This run uses the IHP SG13G2 PDK with a modified .lib file. The gates' delay, capacitance and power values were changed, so the results differ from those of the original IHP SG13G2. The other PDK files (.lef, .gds, wire RC) are unchanged.

**src/rtl/mem_bus_arbiter.sv**
```systemverilog
//------------------------------------------------------------------------------
// Module   : mem_bus_arbiter
// Function : Serialises core instruction/data requests onto a single-beat
//            memory bus and returns completions as addr_ok/data_ok pulses.
//            Optional round-robin tie-break: define ARB_FAIR_EN.
// Revision : 1.0  initial release
//------------------------------------------------------------------------------
`default_nettype none

module mem_bus_arbiter #(
   parameter int ADDR_W = 64,
   parameter int DATA_W = 64
) (
   input  logic              clk,
   input  logic              reset,
   input  logic              ireq_valid,
   input  logic [ADDR_W-1:0] ireq_addr,
   output logic              iresp_addr_ok,
   output logic              iresp_data_ok,
   output logic [31:0]       iresp_data,
   input  logic              dreq_valid,
   input  logic [ADDR_W-1:0] dreq_addr,
   input  logic [2:0]        dreq_size,
   input  logic [7:0]        dreq_strobe,
   input  logic [DATA_W-1:0] dreq_data,
   output logic              dresp_addr_ok,
   output logic              dresp_data_ok,
   output logic [DATA_W-1:0] dresp_data,
   output logic              creq_valid,
   output logic              creq_is_write,
   output logic [2:0]        creq_size,
   output logic [ADDR_W-1:0] creq_addr,
   output logic [7:0]        creq_strobe,
   output logic [DATA_W-1:0] creq_data,
   input  logic              cresp_ready,
   input  logic [DATA_W-1:0] cresp_data
);

   typedef enum logic [1:0] {
      IDLE   = 2'd0,
      BUSY_I = 2'd1,
      BUSY_D = 2'd2
   } state_t;

   state_t r_state;
   logic   w_idle;
   logic   w_grant_d;
   logic   w_grant_i;

   // Reset gating keeps the combinational accept pulses quiet while held in reset.
   assign w_idle = (r_state == IDLE) && reset;

`ifdef ARB_FAIR_EN
   logic r_last_grant_d;
   assign w_grant_d = w_idle && dreq_valid && !(ireq_valid && r_last_grant_d);
`else
   assign w_grant_d = w_idle && dreq_valid;
`endif
   assign w_grant_i = w_idle && ireq_valid && !w_grant_d;

   assign dresp_addr_ok = w_grant_d;
   assign iresp_addr_ok = w_grant_i;

   // A master that dropped valid before completion has abandoned its response.
   assign iresp_data_ok = (r_state == BUSY_I) && cresp_ready && ireq_valid;
   assign dresp_data_ok = (r_state == BUSY_D) && cresp_ready && dreq_valid;

   assign iresp_data = iresp_data_ok ?
                       (creq_addr[2] ? cresp_data[63:32] : cresp_data[31:0]) : 32'h0;
   assign dresp_data = dresp_data_ok ? cresp_data : '0;

   always_ff @(posedge clk or negedge reset) begin
      if (!reset) begin
         r_state       <= IDLE;
         creq_valid    <= 1'b0;
         creq_is_write <= 1'b0;
         creq_size     <= 3'd0;
         creq_addr     <= '0;
         creq_strobe   <= 8'h0;
         creq_data     <= '0;
`ifdef ARB_FAIR_EN
         r_last_grant_d <= 1'b0;
`endif
      end else begin
         case (r_state)
            IDLE: begin
               if (w_grant_d) begin
                  r_state       <= BUSY_D;
                  creq_valid    <= 1'b1;
                  creq_is_write <= |dreq_strobe;
                  creq_size     <= dreq_size;
                  creq_addr     <= dreq_addr;
                  creq_strobe   <= dreq_strobe;
                  creq_data     <= dreq_data;
`ifdef ARB_FAIR_EN
                  r_last_grant_d <= 1'b1;
`endif
               end else if (w_grant_i) begin
                  r_state       <= BUSY_I;
                  creq_valid    <= 1'b1;
                  creq_is_write <= 1'b0;
                  creq_size     <= 3'b010;
                  creq_addr     <= ireq_addr;
                  creq_strobe   <= 8'h0;
                  creq_data     <= '0;
`ifdef ARB_FAIR_EN
                  r_last_grant_d <= 1'b0;
`endif
               end
            end
            BUSY_I, BUSY_D: begin
               // Completion ends the beat even when abandoned, so writes still land.
               if (cresp_ready) begin
                  r_state    <= IDLE;
                  creq_valid <= 1'b0;
               end
            end
            default: begin
               r_state    <= IDLE;
               creq_valid <= 1'b0;
            end
         endcase
      end
   end

endmodule

`default_nettype wire

```
**config.mk**
```make
export PLATFORM = ihp-sg13g2
export DESIGN_NAME = mem_bus_arbiter
export DESIGN_NICKNAME = d
export VERILOG_FILES = /design/src/rtl/mem_bus_arbiter.sv
export SDC_FILE = /design/constraint.sdc
export NUM_CORES = 1
export LEC_CHECK = 0
export ABC_AREA = 0
export BUFFER_PORTS_ARGS = -buffer_cell sg13g2_buf_1
export CAP_MARGIN = 15
export CORE_MARGIN = 17
export CORE_UTILIZATION = 46
export CTS_CLUSTER_SIZE = 8
export DETAILED_ROUTE_END_ITERATION = 10
export LIB_FILES = /design/modified/sg13g2_stdcell_typ_1p20V_25C.lib
export PLACE_DENSITY = 0.83
export REMOVE_ABC_BUFFERS = 1
export SYNTH_ARGS = -nofsm -noshare
export SYNTH_HDL_FRONTEND = slang
export SYNTH_SLANG_ARGS = --single-unit
export TNS_END_PERCENT = 5
```
**constraint.sdc**
```tcl
create_clock -name clk -period 0.9 [get_ports clk]
set_clock_uncertainty 0.15 [all_clocks]
set_input_delay 0.18 -clock clk [delete_from_list [all_inputs] [get_ports clk]]
set_output_delay 0.18 -clock clk [all_outputs]
set_load 0.03 [all_outputs]
```
**ihp-sg13g2_excerpts/config.mk**
```make
# From ihp-sg13g2/config.mk (excerpt)
# The design's config.mk overrides what is set with ?=.
export DONT_USE_CELLS += \
sg13g2_lgcp_1 \
sg13g2_sighold \
sg13g2_slgcp_1 \
sg13g2_dfrbp_2
export MIN_ROUTING_LAYER    ?= Metal2
export MAX_ROUTING_LAYER    ?= Metal5
```
**ihp-sg13g2_excerpts/tech.lef**
```lef
# From ihp-sg13g2/lef/sg13g2_tech.lef (excerpt)
LAYER Metal1
  TYPE ROUTING ;
  DIRECTION HORIZONTAL ;
  PITCH 0.42 ;
  WIDTH 0.16 ;
END Metal1
LAYER Metal2
  TYPE ROUTING ;
  DIRECTION VERTICAL ;
  PITCH 0.48 ;
  WIDTH 0.20 ;
END Metal2
LAYER Metal3
  TYPE ROUTING ;
  DIRECTION HORIZONTAL ;
  PITCH 0.42 ;
  WIDTH 0.20 ;
END Metal3
LAYER Metal4
  TYPE ROUTING ;
  DIRECTION VERTICAL ;
  PITCH 0.48 ;
  WIDTH 0.20 ;
END Metal4
LAYER Metal5
  TYPE ROUTING ;
  DIRECTION HORIZONTAL ;
  PITCH 0.42 ;
  WIDTH 0.20 ;
END Metal5
# From ihp-sg13g2/lef/sg13g2_stdcell.lef (excerpt)
SITE CoreSite
  CLASS CORE ;
  SIZE 0.48 BY 3.78 ;
END CoreSite
```
**ihp-sg13g2_excerpts/setRC.tcl**
```tcl
# From ihp-sg13g2/setRC.tcl (excerpt)
# Resistance in kohm and capacitance in pF, per um of wire. Final timing uses extracted values instead.
set_layer_rc -layer Metal2 -resistance 2.53519E-03 -capacitance 1.69121E-04
set_layer_rc -layer Metal3 -resistance 1.54329E-03 -capacitance 1.82832E-04
set_layer_rc -layer Metal4 -resistance 6.31424E-04 -capacitance 1.66454E-04
set_layer_rc -layer Metal5 -resistance 6.84051E-04 -capacitance 8.57431E-05
set_wire_rc -signal -resistance 2.07259E-03 -capacitance 1.73072E-04
set_wire_rc -clock -resistance 2.48603E-03 -capacitance 1.44812E-04
```
**ihp-sg13g2_excerpts/modified/cells.lib**
```liberty
/* modified .lib (not the original values) */
/* An excerpt, not the whole library; the values are the modified ones that the flow read. It holds,
   for a selection of cell families, the type with the most total area after synthesis. It also
   covers part of the worst setup path after synthesis. Delay tables are given for some arcs of that
   path, cut to the rows and columns near its slews and loads. The other tables are samples, cut to
   their first index points. Everything else is left out. */
/* /design/modified/sg13g2_stdcell_typ_1p20V_25C.lib (modified) */
library (sg13g2_stdcell_typ_1p20V_25C) {
  delay_model : table_lookup;
  capacitive_load_unit (1,pf);
  leakage_power_unit : "1pW";
  time_unit : "1ns";
  voltage_unit : "1V";
  nom_voltage : 1.2;
  power_lut_template (POWER_7x7ds1) {
    variable_1 : input_transition_time;
    variable_2 : total_output_net_capacitance;
  }
  lu_table_template (TIMING_DELAY_7x7ds1) {
    variable_1 : input_net_transition;
    variable_2 : total_output_net_capacitance;
  }
  power_lut_template (passive_POWER_7x1ds1) {
    variable_1 : input_transition_time;
  }
  cell (sg13g2_a21oi_1) {
    area : 9.072;
    cell_leakage_power : 147.675;
    pin (Y) {
      direction : "output";
      function : "!((A1*A2)+B1)";
      timing () {
        related_pin : "A2";
        timing_sense : negative_unate;
        timing_type : combinational;
        cell_fall (TIMING_DELAY_7x7ds1) {
          index_1 ("0.0186, 0.0966, 0.174");
          index_2 ("0.001, 0.0234");
          values ( \
            "0.0472245, 0.149302", \
            "0.0783272, 0.18963", \
            "0.0987724, 0.224557" \
          );
        }
      }
    }
    pin (A1) {
      direction : "input";
      capacitance : 0.00265225;
      rise_capacitance : 0.00262761;
      fall_capacitance : 0.00267689;
    }
    pin (A2) {
      direction : "input";
      capacitance : 0.00268355;
      rise_capacitance : 0.00272432;
      fall_capacitance : 0.00264278;
    }
    pin (B1) {
      direction : "input";
      capacitance : 0.0025329;
      rise_capacitance : 0.00259494;
      fall_capacitance : 0.00247086;
    }
  }
  cell (sg13g2_and2_1) {
    area : 9.072;
    cell_leakage_power : 254.579;
    pin (X) {
      direction : "output";
      function : "(A*B)";
      timing () {
        related_pin : "A";
        timing_sense : positive_unate;
        timing_type : combinational;
        cell_rise (TIMING_DELAY_7x7ds1) {
          index_1 ("0.0186, 0.0966, 0.174");
          index_2 ("0.001, 0.0234, 0.039");
          values ( \
            "0.0404415, 0.0824, 0.109059", \
            "0.0600772, 0.102629, 0.129242", \
            "0.0729627, 0.116019, 0.142769" \
          );
        }
      }
    }
    pin (A) {
      direction : "input";
      capacitance : 0.00233916;
      rise_capacitance : 0.00234082;
      fall_capacitance : 0.00233748;
    }
    pin (B) {
      direction : "input";
      capacitance : 0.00233323;
      rise_capacitance : 0.00238234;
      fall_capacitance : 0.00228412;
    }
  }
  cell (sg13g2_buf_1) {
    area : 7.2576;
    pin (X) {
      direction : "output";
      function : "A";
      timing () {
        related_pin : "A";
        timing_sense : positive_unate;
        timing_type : combinational;
        cell_rise (TIMING_DELAY_7x7ds1) {
          index_1 ("0.0186, 0.0966, 0.174");
          index_2 ("0.001, 0.0234, 0.039, 0.0648");
          values ( \
            "0.0372757, 0.0864863, 0.119168, 0.173114", \
            "0.0622307, 0.111921, 0.144656, 0.198517", \
            "0.077841, 0.128084, 0.160757, 0.214709" \
          );
        }
      }
    }
    pin (A) {
      direction : "input";
      capacitance : 0.00233129;
      rise_capacitance : 0.00236151;
      fall_capacitance : 0.00230107;
    }
  }
  cell (sg13g2_buf_2) {
    area : 9.072;
    cell_leakage_power : 308.626;
    pin (X) {
      direction : "output";
      function : "A";
      timing () {
        related_pin : "A";
        timing_sense : positive_unate;
        timing_type : combinational;
        cell_rise (TIMING_DELAY_7x7ds1) {
          index_1 ("0.0186, 0.0966, 0.174, 0.3294");
          index_2 ("0.001, 0.0468");
          values ( \
            "0.0420512, 0.0946515", \
            "0.0701313, 0.123542", \
            "0.0882998, 0.142822", \
            "0.114594, 0.172288" \
          );
        }
      }
    }
    pin (A) {
      direction : "input";
      capacitance : 0.00269784;
      rise_capacitance : 0.00274289;
      fall_capacitance : 0.00265279;
    }
  }
  cell (sg13g2_dfrbpq_1) {
    area : 48.9888;
    cell_leakage_power : 1240.55;
    pin (Q) {
      direction : "output";
      function : "IQ";
      timing () {
        related_pin : "CLK";
        timing_sense : non_unate;
        timing_type : rising_edge;
        cell_rise (TIMING_DELAY_7x7ds1) {
          index_1 ("0.0186, 0.0966");
          index_2 ("0.0234, 0.039");
          values ( \
            "0.223772, 0.267521", \
            "0.262299, 0.306165" \
          );
        }
      }
    }
    pin (CLK) {
      direction : "input";
      capacitance : 0.00246502;
      rise_capacitance : 0.00264272;
      fall_capacitance : 0.00225769;
      internal_power () {
        rise_power (passive_POWER_7x1ds1) {
          index_1 ("0.0186, 0.0966");
          values ( \
            "0.00773276, 0.00746235" \
          );
        }
      }
    }
    pin (D) {
      direction : "input";
      capacitance : 0.00126346;
      rise_capacitance : 0.00125448;
      fall_capacitance : 0.00127245;
    }
    pin (RESET_B) {
      direction : "input";
      capacitance : 0.00452713;
      rise_capacitance : 0.00453597;
      fall_capacitance : 0.00451976;
    }
    ff (IQ,IQN) {
      clear : "RESET_B'";
      clocked_on : "CLK";
      next_state : "D";
    }
  }
  cell (sg13g2_inv_1) {
    area : 5.4432;
    cell_leakage_power : 78.754;
    pin (Y) {
      direction : "output";
      function : "!(A)";
      timing () {
        related_pin : "A";
        timing_sense : negative_unate;
        timing_type : combinational;
        cell_rise (TIMING_DELAY_7x7ds1) {
          index_1 ("0.0186, 0.0966, 0.174");
          index_2 ("0.001, 0.0234");
          values ( \
            "0.0230325, 0.0950845", \
            "0.0446134, 0.142664", \
            "0.0553944, 0.180354" \
          );
        }
      }
    }
    pin (A) {
      direction : "input";
      capacitance : 0.00197854;
      rise_capacitance : 0.00201425;
      fall_capacitance : 0.00194284;
    }
  }
  cell (sg13g2_nand2_1) {
    area : 7.2576;
    cell_leakage_power : 107.244;
    pin (Y) {
      direction : "output";
      function : "!(A*B)";
      timing () {
        related_pin : "A";
        timing_sense : negative_unate;
        timing_type : combinational;
        cell_rise (TIMING_DELAY_7x7ds1) {
          index_1 ("0.0186, 0.0966");
          index_2 ("0.001, 0.0234, 0.039");
          values ( \
            "0.0145395, 0.0555906, 0.0832614", \
            "0.0279716, 0.0828883, 0.111546" \
          );
        }
      }
    }
    pin (A) {
      direction : "input";
      capacitance : 0.00297251;
      rise_capacitance : 0.00301547;
      fall_capacitance : 0.00292955;
    }
    pin (B) {
      direction : "input";
      capacitance : 0.00306746;
      rise_capacitance : 0.00318891;
      fall_capacitance : 0.00294601;
    }
  }
  cell (sg13g2_nor2_1) {
    area : 7.2576;
    cell_leakage_power : 101.167;
    pin (Y) {
      direction : "output";
      function : "!(A+B)";
      timing () {
        related_pin : "B";
        timing_sense : negative_unate;
        timing_type : combinational;
        cell_rise (TIMING_DELAY_7x7ds1) {
          index_1 ("0.0186, 0.0966");
          index_2 ("0.0234, 0.039");
          values ( \
            "0.11584, 0.178004", \
            "0.1402, 0.202433" \
          );
        }
      }
      internal_power () {
        related_pin : "B";
        rise_power (POWER_7x7ds1) {
          index_1 ("0.0186, 0.0966");
          index_2 ("0.001, 0.0234, 0.039");
          values ( \
            "0.00139557, 0.0016566, 0.00165816", \
            "0.00134345, 0.00149835, 0.00152054" \
          );
        }
      }
    }
    pin (A) {
      direction : "input";
      capacitance : 0.00307109;
      rise_capacitance : 0.0030423;
      fall_capacitance : 0.00309987;
    }
    pin (B) {
      direction : "input";
      capacitance : 0.00294825;
      rise_capacitance : 0.0030227;
      fall_capacitance : 0.00287379;
    }
  }
  cell (sg13g2_o21ai_1) {
    area : 9.072;
    cell_leakage_power : 269.743;
    pin (Y) {
      direction : "output";
      function : "!((A1+A2)*B1)";
      timing () {
        related_pin : "A1";
        timing_sense : negative_unate;
        timing_type : combinational;
        cell_rise (TIMING_DELAY_7x7ds1) {
          index_1 ("0.0186, 0.0966");
          index_2 ("0.001, 0.0234");
          values ( \
            "0.0588205, 0.196792", \
            "0.0839065, 0.225308" \
          );
        }
      }
      internal_power () {
        related_pin : "B1";
        rise_power (POWER_7x7ds1) {
          index_1 ("0.0186, 0.0966, 0.174");
          index_2 ("0.001, 0.0234");
          values ( \
            "0.00144996, 0.00188966", \
            "0.00131865, 0.00168758", \
            "0.0014456, 0.00156373" \
          );
        }
      }
    }
    pin (A1) {
      direction : "input";
      capacitance : 0.00293325;
      rise_capacitance : 0.00301384;
      fall_capacitance : 0.00285266;
    }
    pin (A2) {
      direction : "input";
      capacitance : 0.00290632;
      rise_capacitance : 0.00306896;
      fall_capacitance : 0.00274368;
    }
    pin (B1) {
      direction : "input";
      capacitance : 0.00279238;
      rise_capacitance : 0.00287067;
      fall_capacitance : 0.00271409;
    }
  }
  cell (sg13g2_or4_1) {
    area : 14.5152;
    cell_leakage_power : 296.621;
    pin (X) {
      direction : "output";
      function : "(A+B+C+D)";
      timing () {
        related_pin : "A";
        timing_sense : positive_unate;
        timing_type : combinational;
        cell_rise (TIMING_DELAY_7x7ds1) {
          index_1 ("0.0186, 0.0966");
          index_2 ("0.001, 0.0234, 0.039");
          values ( \
            "0.0520135, 0.105637, 0.13966", \
            "0.0851851, 0.138691, 0.172725" \
          );
        }
      }
    }
    pin (A) {
      direction : "input";
      capacitance : 0.00175974;
      rise_capacitance : 0.00176869;
      fall_capacitance : 0.00175078;
    }
    pin (B) {
      direction : "input";
      capacitance : 0.00169806;
      rise_capacitance : 0.00172193;
      fall_capacitance : 0.0016742;
    }
    pin (C) {
      direction : "input";
      capacitance : 0.00167579;
      rise_capacitance : 0.00171045;
      fall_capacitance : 0.00164113;
    }
    pin (D) {
      direction : "input";
      capacitance : 0.00161996;
      rise_capacitance : 0.00169087;
      fall_capacitance : 0.00154905;
    }
  }
}
```
# results with the modified .lib
Yosys cells after proc, flatten, opt, wreduce, memory -nomap -nowiden
Index checks and enable logic that the tools add are counted.
{"block": "totals", "elab_cells": 47, "ff_bits": 143, "input_bits": 272}
{"block": "op_classes", "reduce_logical": 15, "eq_ne": 4, "muxes": 21}
{"cell": "2-to-1 mux 64 bit", "count": 5}
{"cell": "2-to-1 mux 32 bit", "count": 2}
{"cell": "2-to-1 mux 8 bit", "count": 2}
{"cell": "logical AND 1 bit", "count": 8}
{"cell": "OR reduction 8 bit", "count": 1}
{"cell": "2-to-1 mux 2 bit", "count": 3}
{"cell": "2-to-1 mux 3 bit", "count": 2}
{"cell": "2-to-1 mux 1 bit", "count": 5}
{"cell": "one-hot mux 2 bit (2 select lines)", "count": 1}
{"cell": "AND reduction 2 bit", "count": 2}
{"cell": "!= test 3 bit, second input constant", "count": 1}
{"cell": "equality test 2 x 1 -> 1 bit, second input constant", "count": 1}
{"cell": "equality test 2 bit, second input constant", "count": 1}
{"cell": "logical NOT 2 bit", "count": 1}
{"cell": "!= test 2 bit, second input constant", "count": 1}
{"cell": "one-hot mux 1 bit (2 select lines)", "count": 1}
{"cell": "nonzero test 2 bit", "count": 1}
{"cell": "OR reduction 2 bit", "count": 1}
{"cell": "logical NOT 1 bit", "count": 1}

Logic depth before layout (Yosys ltp)
{"block": "logic_depth", "ltp_word": 8, "mapped_depth": 9, "depth_no_buf": 5}

Worst setup path after synthesis
OpenSTA, ideal clock, no wires.
{"block": "synth_timing", "path_type": "register to output", "from": "register creq_addr[2]", "to": "output iresp_data[0]", "path_stages_with_launch": 5, "arrival_time_ps": 719, "setup_slack_ps": -149, "path_cell_list": "dfrbpq_1 -> buf_2 -> buf_1 -> a21oi_1 -> nor2_1"}
{"block": "synth_between", "elab_chain_len": 2}
{"item": "start, declared", "line_no": "32", "source": "output logic [ADDR_W-1:0] creq_addr,"}
{"item": "start signal, assigned", "line_no": "92", "source": "creq_addr <= dreq_addr;"}
{"item": "start signal, assigned", "line_no": "103", "source": "creq_addr <= ireq_addr;"}
{"item": "2-to-1 mux 32 bit", "line_no": "69", "source": "(creq_addr[2] ? cresp_data[63:32] : cresp_data[31:0]) : 32'h0;"}
{"item": "2-to-1 mux 32 bit", "line_no": "68", "source": "assign iresp_data = iresp_data_ok ?"}
{"item": "end, declared", "line_no": "20", "source": "output logic [31:0] iresp_data,"}
Every way passes these cells.

Final worst setup path
Ends and elaborated chain as after synthesis.

Use of the excerpt's cells after synthesis
{"cell": "dfrbpq_1", "count": 143, "total_area_um2": 7005.4}
{"cell": "nor2_1", "count": 204, "total_area_um2": 1480.6}
{"cell": "o21ai_1", "count": 75, "total_area_um2": 680.4}
{"cell": "nand2_1", "count": 85, "total_area_um2": 616.9}
{"cell": "and2_1", "count": 66, "total_area_um2": 598.8}
{"cell": "inv_1", "count": 80, "total_area_um2": 435.5}
{"cell": "a21oi_1", "count": 37, "total_area_um2": 335.7}
{"cell": "buf_2", "count": 35, "total_area_um2": 317.5}
{"cell": "buf_1", "count": 17, "total_area_um2": 123.4}
{"cell": "or4_1", "count": 1, "total_area_um2": 14.5}
{"cell": "other types (13)", "count": 206, "total_area_um2": 2356.6}
{"cell": "total", "count": 949, "total_area_um2": 13965.1}

Cell delays on the worst setup path before layout
OpenSTA, ideal clock, no wires.
{"block": "synth_path_start", "path_type": "register to output", "launch_clock_arrival_ns": 0.0000}
{"cell": "dfrbpq_1", "pins": "CLK -> Q", "edges": "rise -> rise", "in_slew_ns": 0.0000, "fanout": 4, "output_load_pF": 0.0375, "arc_delay_ns": 0.2540, "out_arrival_ns": 0.2540}
{"cell": "buf_2", "pins": "A -> X", "edges": "rise -> rise", "in_slew_ns": 0.1610, "fanout": 10, "output_load_pF": 0.0276, "arc_delay_ns": 0.1168, "out_arrival_ns": 0.3708}
{"cell": "buf_1", "pins": "A -> X", "edges": "rise -> rise", "in_slew_ns": 0.0528, "fanout": 10, "output_load_pF": 0.0291, "arc_delay_ns": 0.1095, "out_arrival_ns": 0.4804}
{"cell": "a21oi_1", "pins": "A2 -> Y", "edges": "rise -> fall", "in_slew_ns": 0.0950, "fanout": 1, "output_load_pF": 0.0029, "arc_delay_ns": 0.0870, "out_arrival_ns": 0.5673}
{"cell": "nor2_1", "pins": "B -> Y", "edges": "fall -> rise", "in_slew_ns": 0.0493, "fanout": 1, "output_load_pF": 0.0300, "arc_delay_ns": 0.1517, "out_arrival_ns": 0.7191}
{"block": "synth_path_end", "arrival_time_ns": 0.7191, "t_required_ns": 0.5700, "setup_slack_ns": -0.1491}

# results with the modified .lib
==> impl_metrics.py <==
metrics = {
    "timing": {
        "setup_violations": 276,
        "drv_fanout": 1,
        "setup_tns_ns": -67.09,
        "fmaxAchievable_mhz": 755,
        "finalWorstSetupSlack_ns": -0.425,
        "rsz0062_at_grt": "yes",
        "hold_viol_final": 0,
        "hold-worst-slack_ns": 0.0211,
        "max_slew_margin_pct": 86.1,
        "period_share_pct": 147,
        "drv_slew": 0,
        "tightest_slew_ns": 0.348,
        "fin_crit_ns": 1.32,
    },
    "run_status": {
        "violations": "max-fanout violations, negative setup slack",
        "status": "complete, but fails checks",
    },
    "cts": {
        "clock-sinks": 143,
        "clk_path_buf_depth": 3,
        "numCtsBuffers": 49,
        "cts_htree_levels": 5,
        "root_buffer": "buf_8",
        "cts_tree": "done",
        "clock_latency_ns": 0.27,
        "cts.clk_slew.worst_paths_ns": 0.02,
    },
    "worst_setup_path": {
        "critPathLaunchType": "flop",
        "path_common_cell": "buf_2",
        "arrival_ns": 0.99,
        "path_delay_family": "buffers and inverters",
        "crit_type": "reg2out",
        "end_kind": "output pin",
        "critical_path.slowest_cell": "dfrbpq_2",
        "crit_fanout": 7,
        "crit_required_ns": 0.57,
        "worstPathBufferInverterCount": 3,
        "cpPeakStageDelay_ns": 0.21,
        "path_cells": "buf_4 -> buf_2 -> nor2b_1 -> a21oi_1 -> nor2_1 -> buf_2",
    },
    "die": {
        "initial_core_util_pct": 47.2,
        "die_area_um2": 43400,
        "io_pins": 513,
        "die_y_um": 208,
        "num_rows": 45,
        "nWellTaps": 0,
        "die_w_um": 208,
        "core_area_um2": 29600,
    },
    "power_and_ir_drop": {
        "p_leak_uw": 0.955,
        "peakVddDrop_uv": 9700,
        "power_density_nw_per_um2": 804,
    },
    "synthesis": {
        "ys.flop_type": "dfrbpq_1",
        "synth_cells": 949,
        "syn_area_um2": 14000,
        "seq_area_frac_synth_pct": 50.2,
        "ys_ff_latch": 143,
        "yosys.cell_types.count": 23,
        "yosys_warnings": 1,
        "avgSynthCellArea_um2": 14.7,
    },
    "routing": {
        "via_per_inst": 7.51,
        "drcViolationCount": 0,
        "final_antenna_net_count": 0,
        "wl_per_cell_um": 50.0,
        "drt_pre_antenna_iters": 5,
        "vias": 13900,
        "drt-total-wl_um": 92700,
        "drt_iter0_drc": 2019,
    },
    "grt": {
        "grt_use_total_pct": 22.7,
        "antenna_found_initial": 0,
        "grt_start_max_net_pins": 17,
        "grt_pass1_wl_um": 107000,
        "grt_overflow_total": 0,
        "grt_pass1_vias": 12100,
    },
    "final_layout": {
        "nets": 2115,
        "drive_gt1_share_pct": 35.9,
        "fillCellCount": 360,
        "stdcell_area_um2": 28600,
        "final_cell_mix": "buf_1, buf_8, dlygate4sd3_1, nor2_1, dfrbpq_2",
        "n_antenna_cell": 0,
        "final_common_cell": "buf_1",
        "area_growth_pct": 105,
    },
    "place": {
        "port_buffers": 512,
        "place.gp.congestion": 0.650,
        "placed_cell_area_um2": 19000,
        "dpl.hpwl_um": 39700,
    },
    "job": {
        "maxCapViolCount": 0,
    },
    "min_path": {
        "hold_path_class": "in2reg",
    },
}
## cell usage after synthesis (2+ instances only)
library cell	count	area share [%]
a21oi_1	37	2.4
a22oi_1	8	0.62
and2_1	66	4.3
buf_1	17	0.88
buf_2	35	2.3
buf_4	13	1.4
buf_8	12	2.0
dfrbpq_1	143	50
inv_1	80	3.1
inv_4	2	0.16
nand2_1	85	4.4
nand3_1	16	1.0
nor2_1	204	11
nor2b_1	33	2.1
nor4_1	116	9.0
o21ai_1	75	4.9
## tightest hold or removal path, stage by stage
cell,delay (ns)
buf_1,0.05
nor4_1,0.12
nor4_1,0.05
## worst paths after layout
check	cells after the start	startpoint	end	slack, ns
min in group asynchronous	3	reset	creq_addr[43]	0.09
max	6	creq_addr[2]	iresp_data[0]	-0.42
min reg2reg	2	creq_data[31]	creq_data[31]	0.13
max reg2reg	9	r_state[1]	creq_data[28]	-0.34
min	3	ireq_addr[22]	creq_addr[22]	0.02
max in group asynchronous	5	reset	creq_data[2]	0.10
## layout make-up
cell class	count	area, um2	area share [%]
repair buffers	920	12900	45.1
flip-flops and latches	143	7210	25.2
multi-input cells	646	6390	22.3
clock buffers	64	1640	5.74
inverters	83	464	1.62
## layer usage
| metal | GRT usage, % | vias to the layer above | routed length, um |
|---|---|---|---|
| Metal1 | - | 5043 | - |
| Metal2 | 58.2 | 6690 | 38300 |
| Metal3 | 29.1 | 2108 | 33200 |
| Metal4 | 7.54 | 103 | 20600 |
| Metal5 | 0.106 | - | 659 |
## per-stage QoR
step / instances / power, uW / util [%] / setup WS [ns]
global route: 1856 / 23300 / 96.7 / -0.443
floorplan: 872 / 10700 / - / -1.29
finish: 1856 / 23000 / 96.7 / -0.425
global placement: 1588 / 12800 / 64.2 / -0.198
CTS: 1853 / 19700 / 89.4 / -0.396
detailed placement: 1589 / 12900 / 64.3 / -0.233
## kinds of logic (layout without fill, tap and decap cells)
group,Yosys count,in the layout,synth area share (%)
flip-flops,143,143,50.2
buffers and inverters,160,1067,9.86
AND/OR/NAND/NOR,525,525,32.0
AO/OA/AOI/OAI,121,121,7.99
## sequential cells by signal, summed over array words and instances (netlist names)
name           flops
creq_size          3
creq_is_write      1
creq_strobe        8
r_state            2
creq_addr         64
creq_data         64
creq_valid         1
## report_power, final
group	internal [uW]	switching [uW]	total, uW
logic	2740	5150	7890
registers	7650	1410	9060
clock network	3070	2970	6040
total	13500	9530	23000
## timing repair
item / in CTS / in global routing
endpoints found under the setup margin: 381 / 376
pin swaps: 47 / 7
gates resized for setup: 584 / 325
hold buffers: 199 / 1
endpoints found under the hold margin: 140 / 1
setup buffers: 1 / 2
Power figures use the tool's default switching activity.
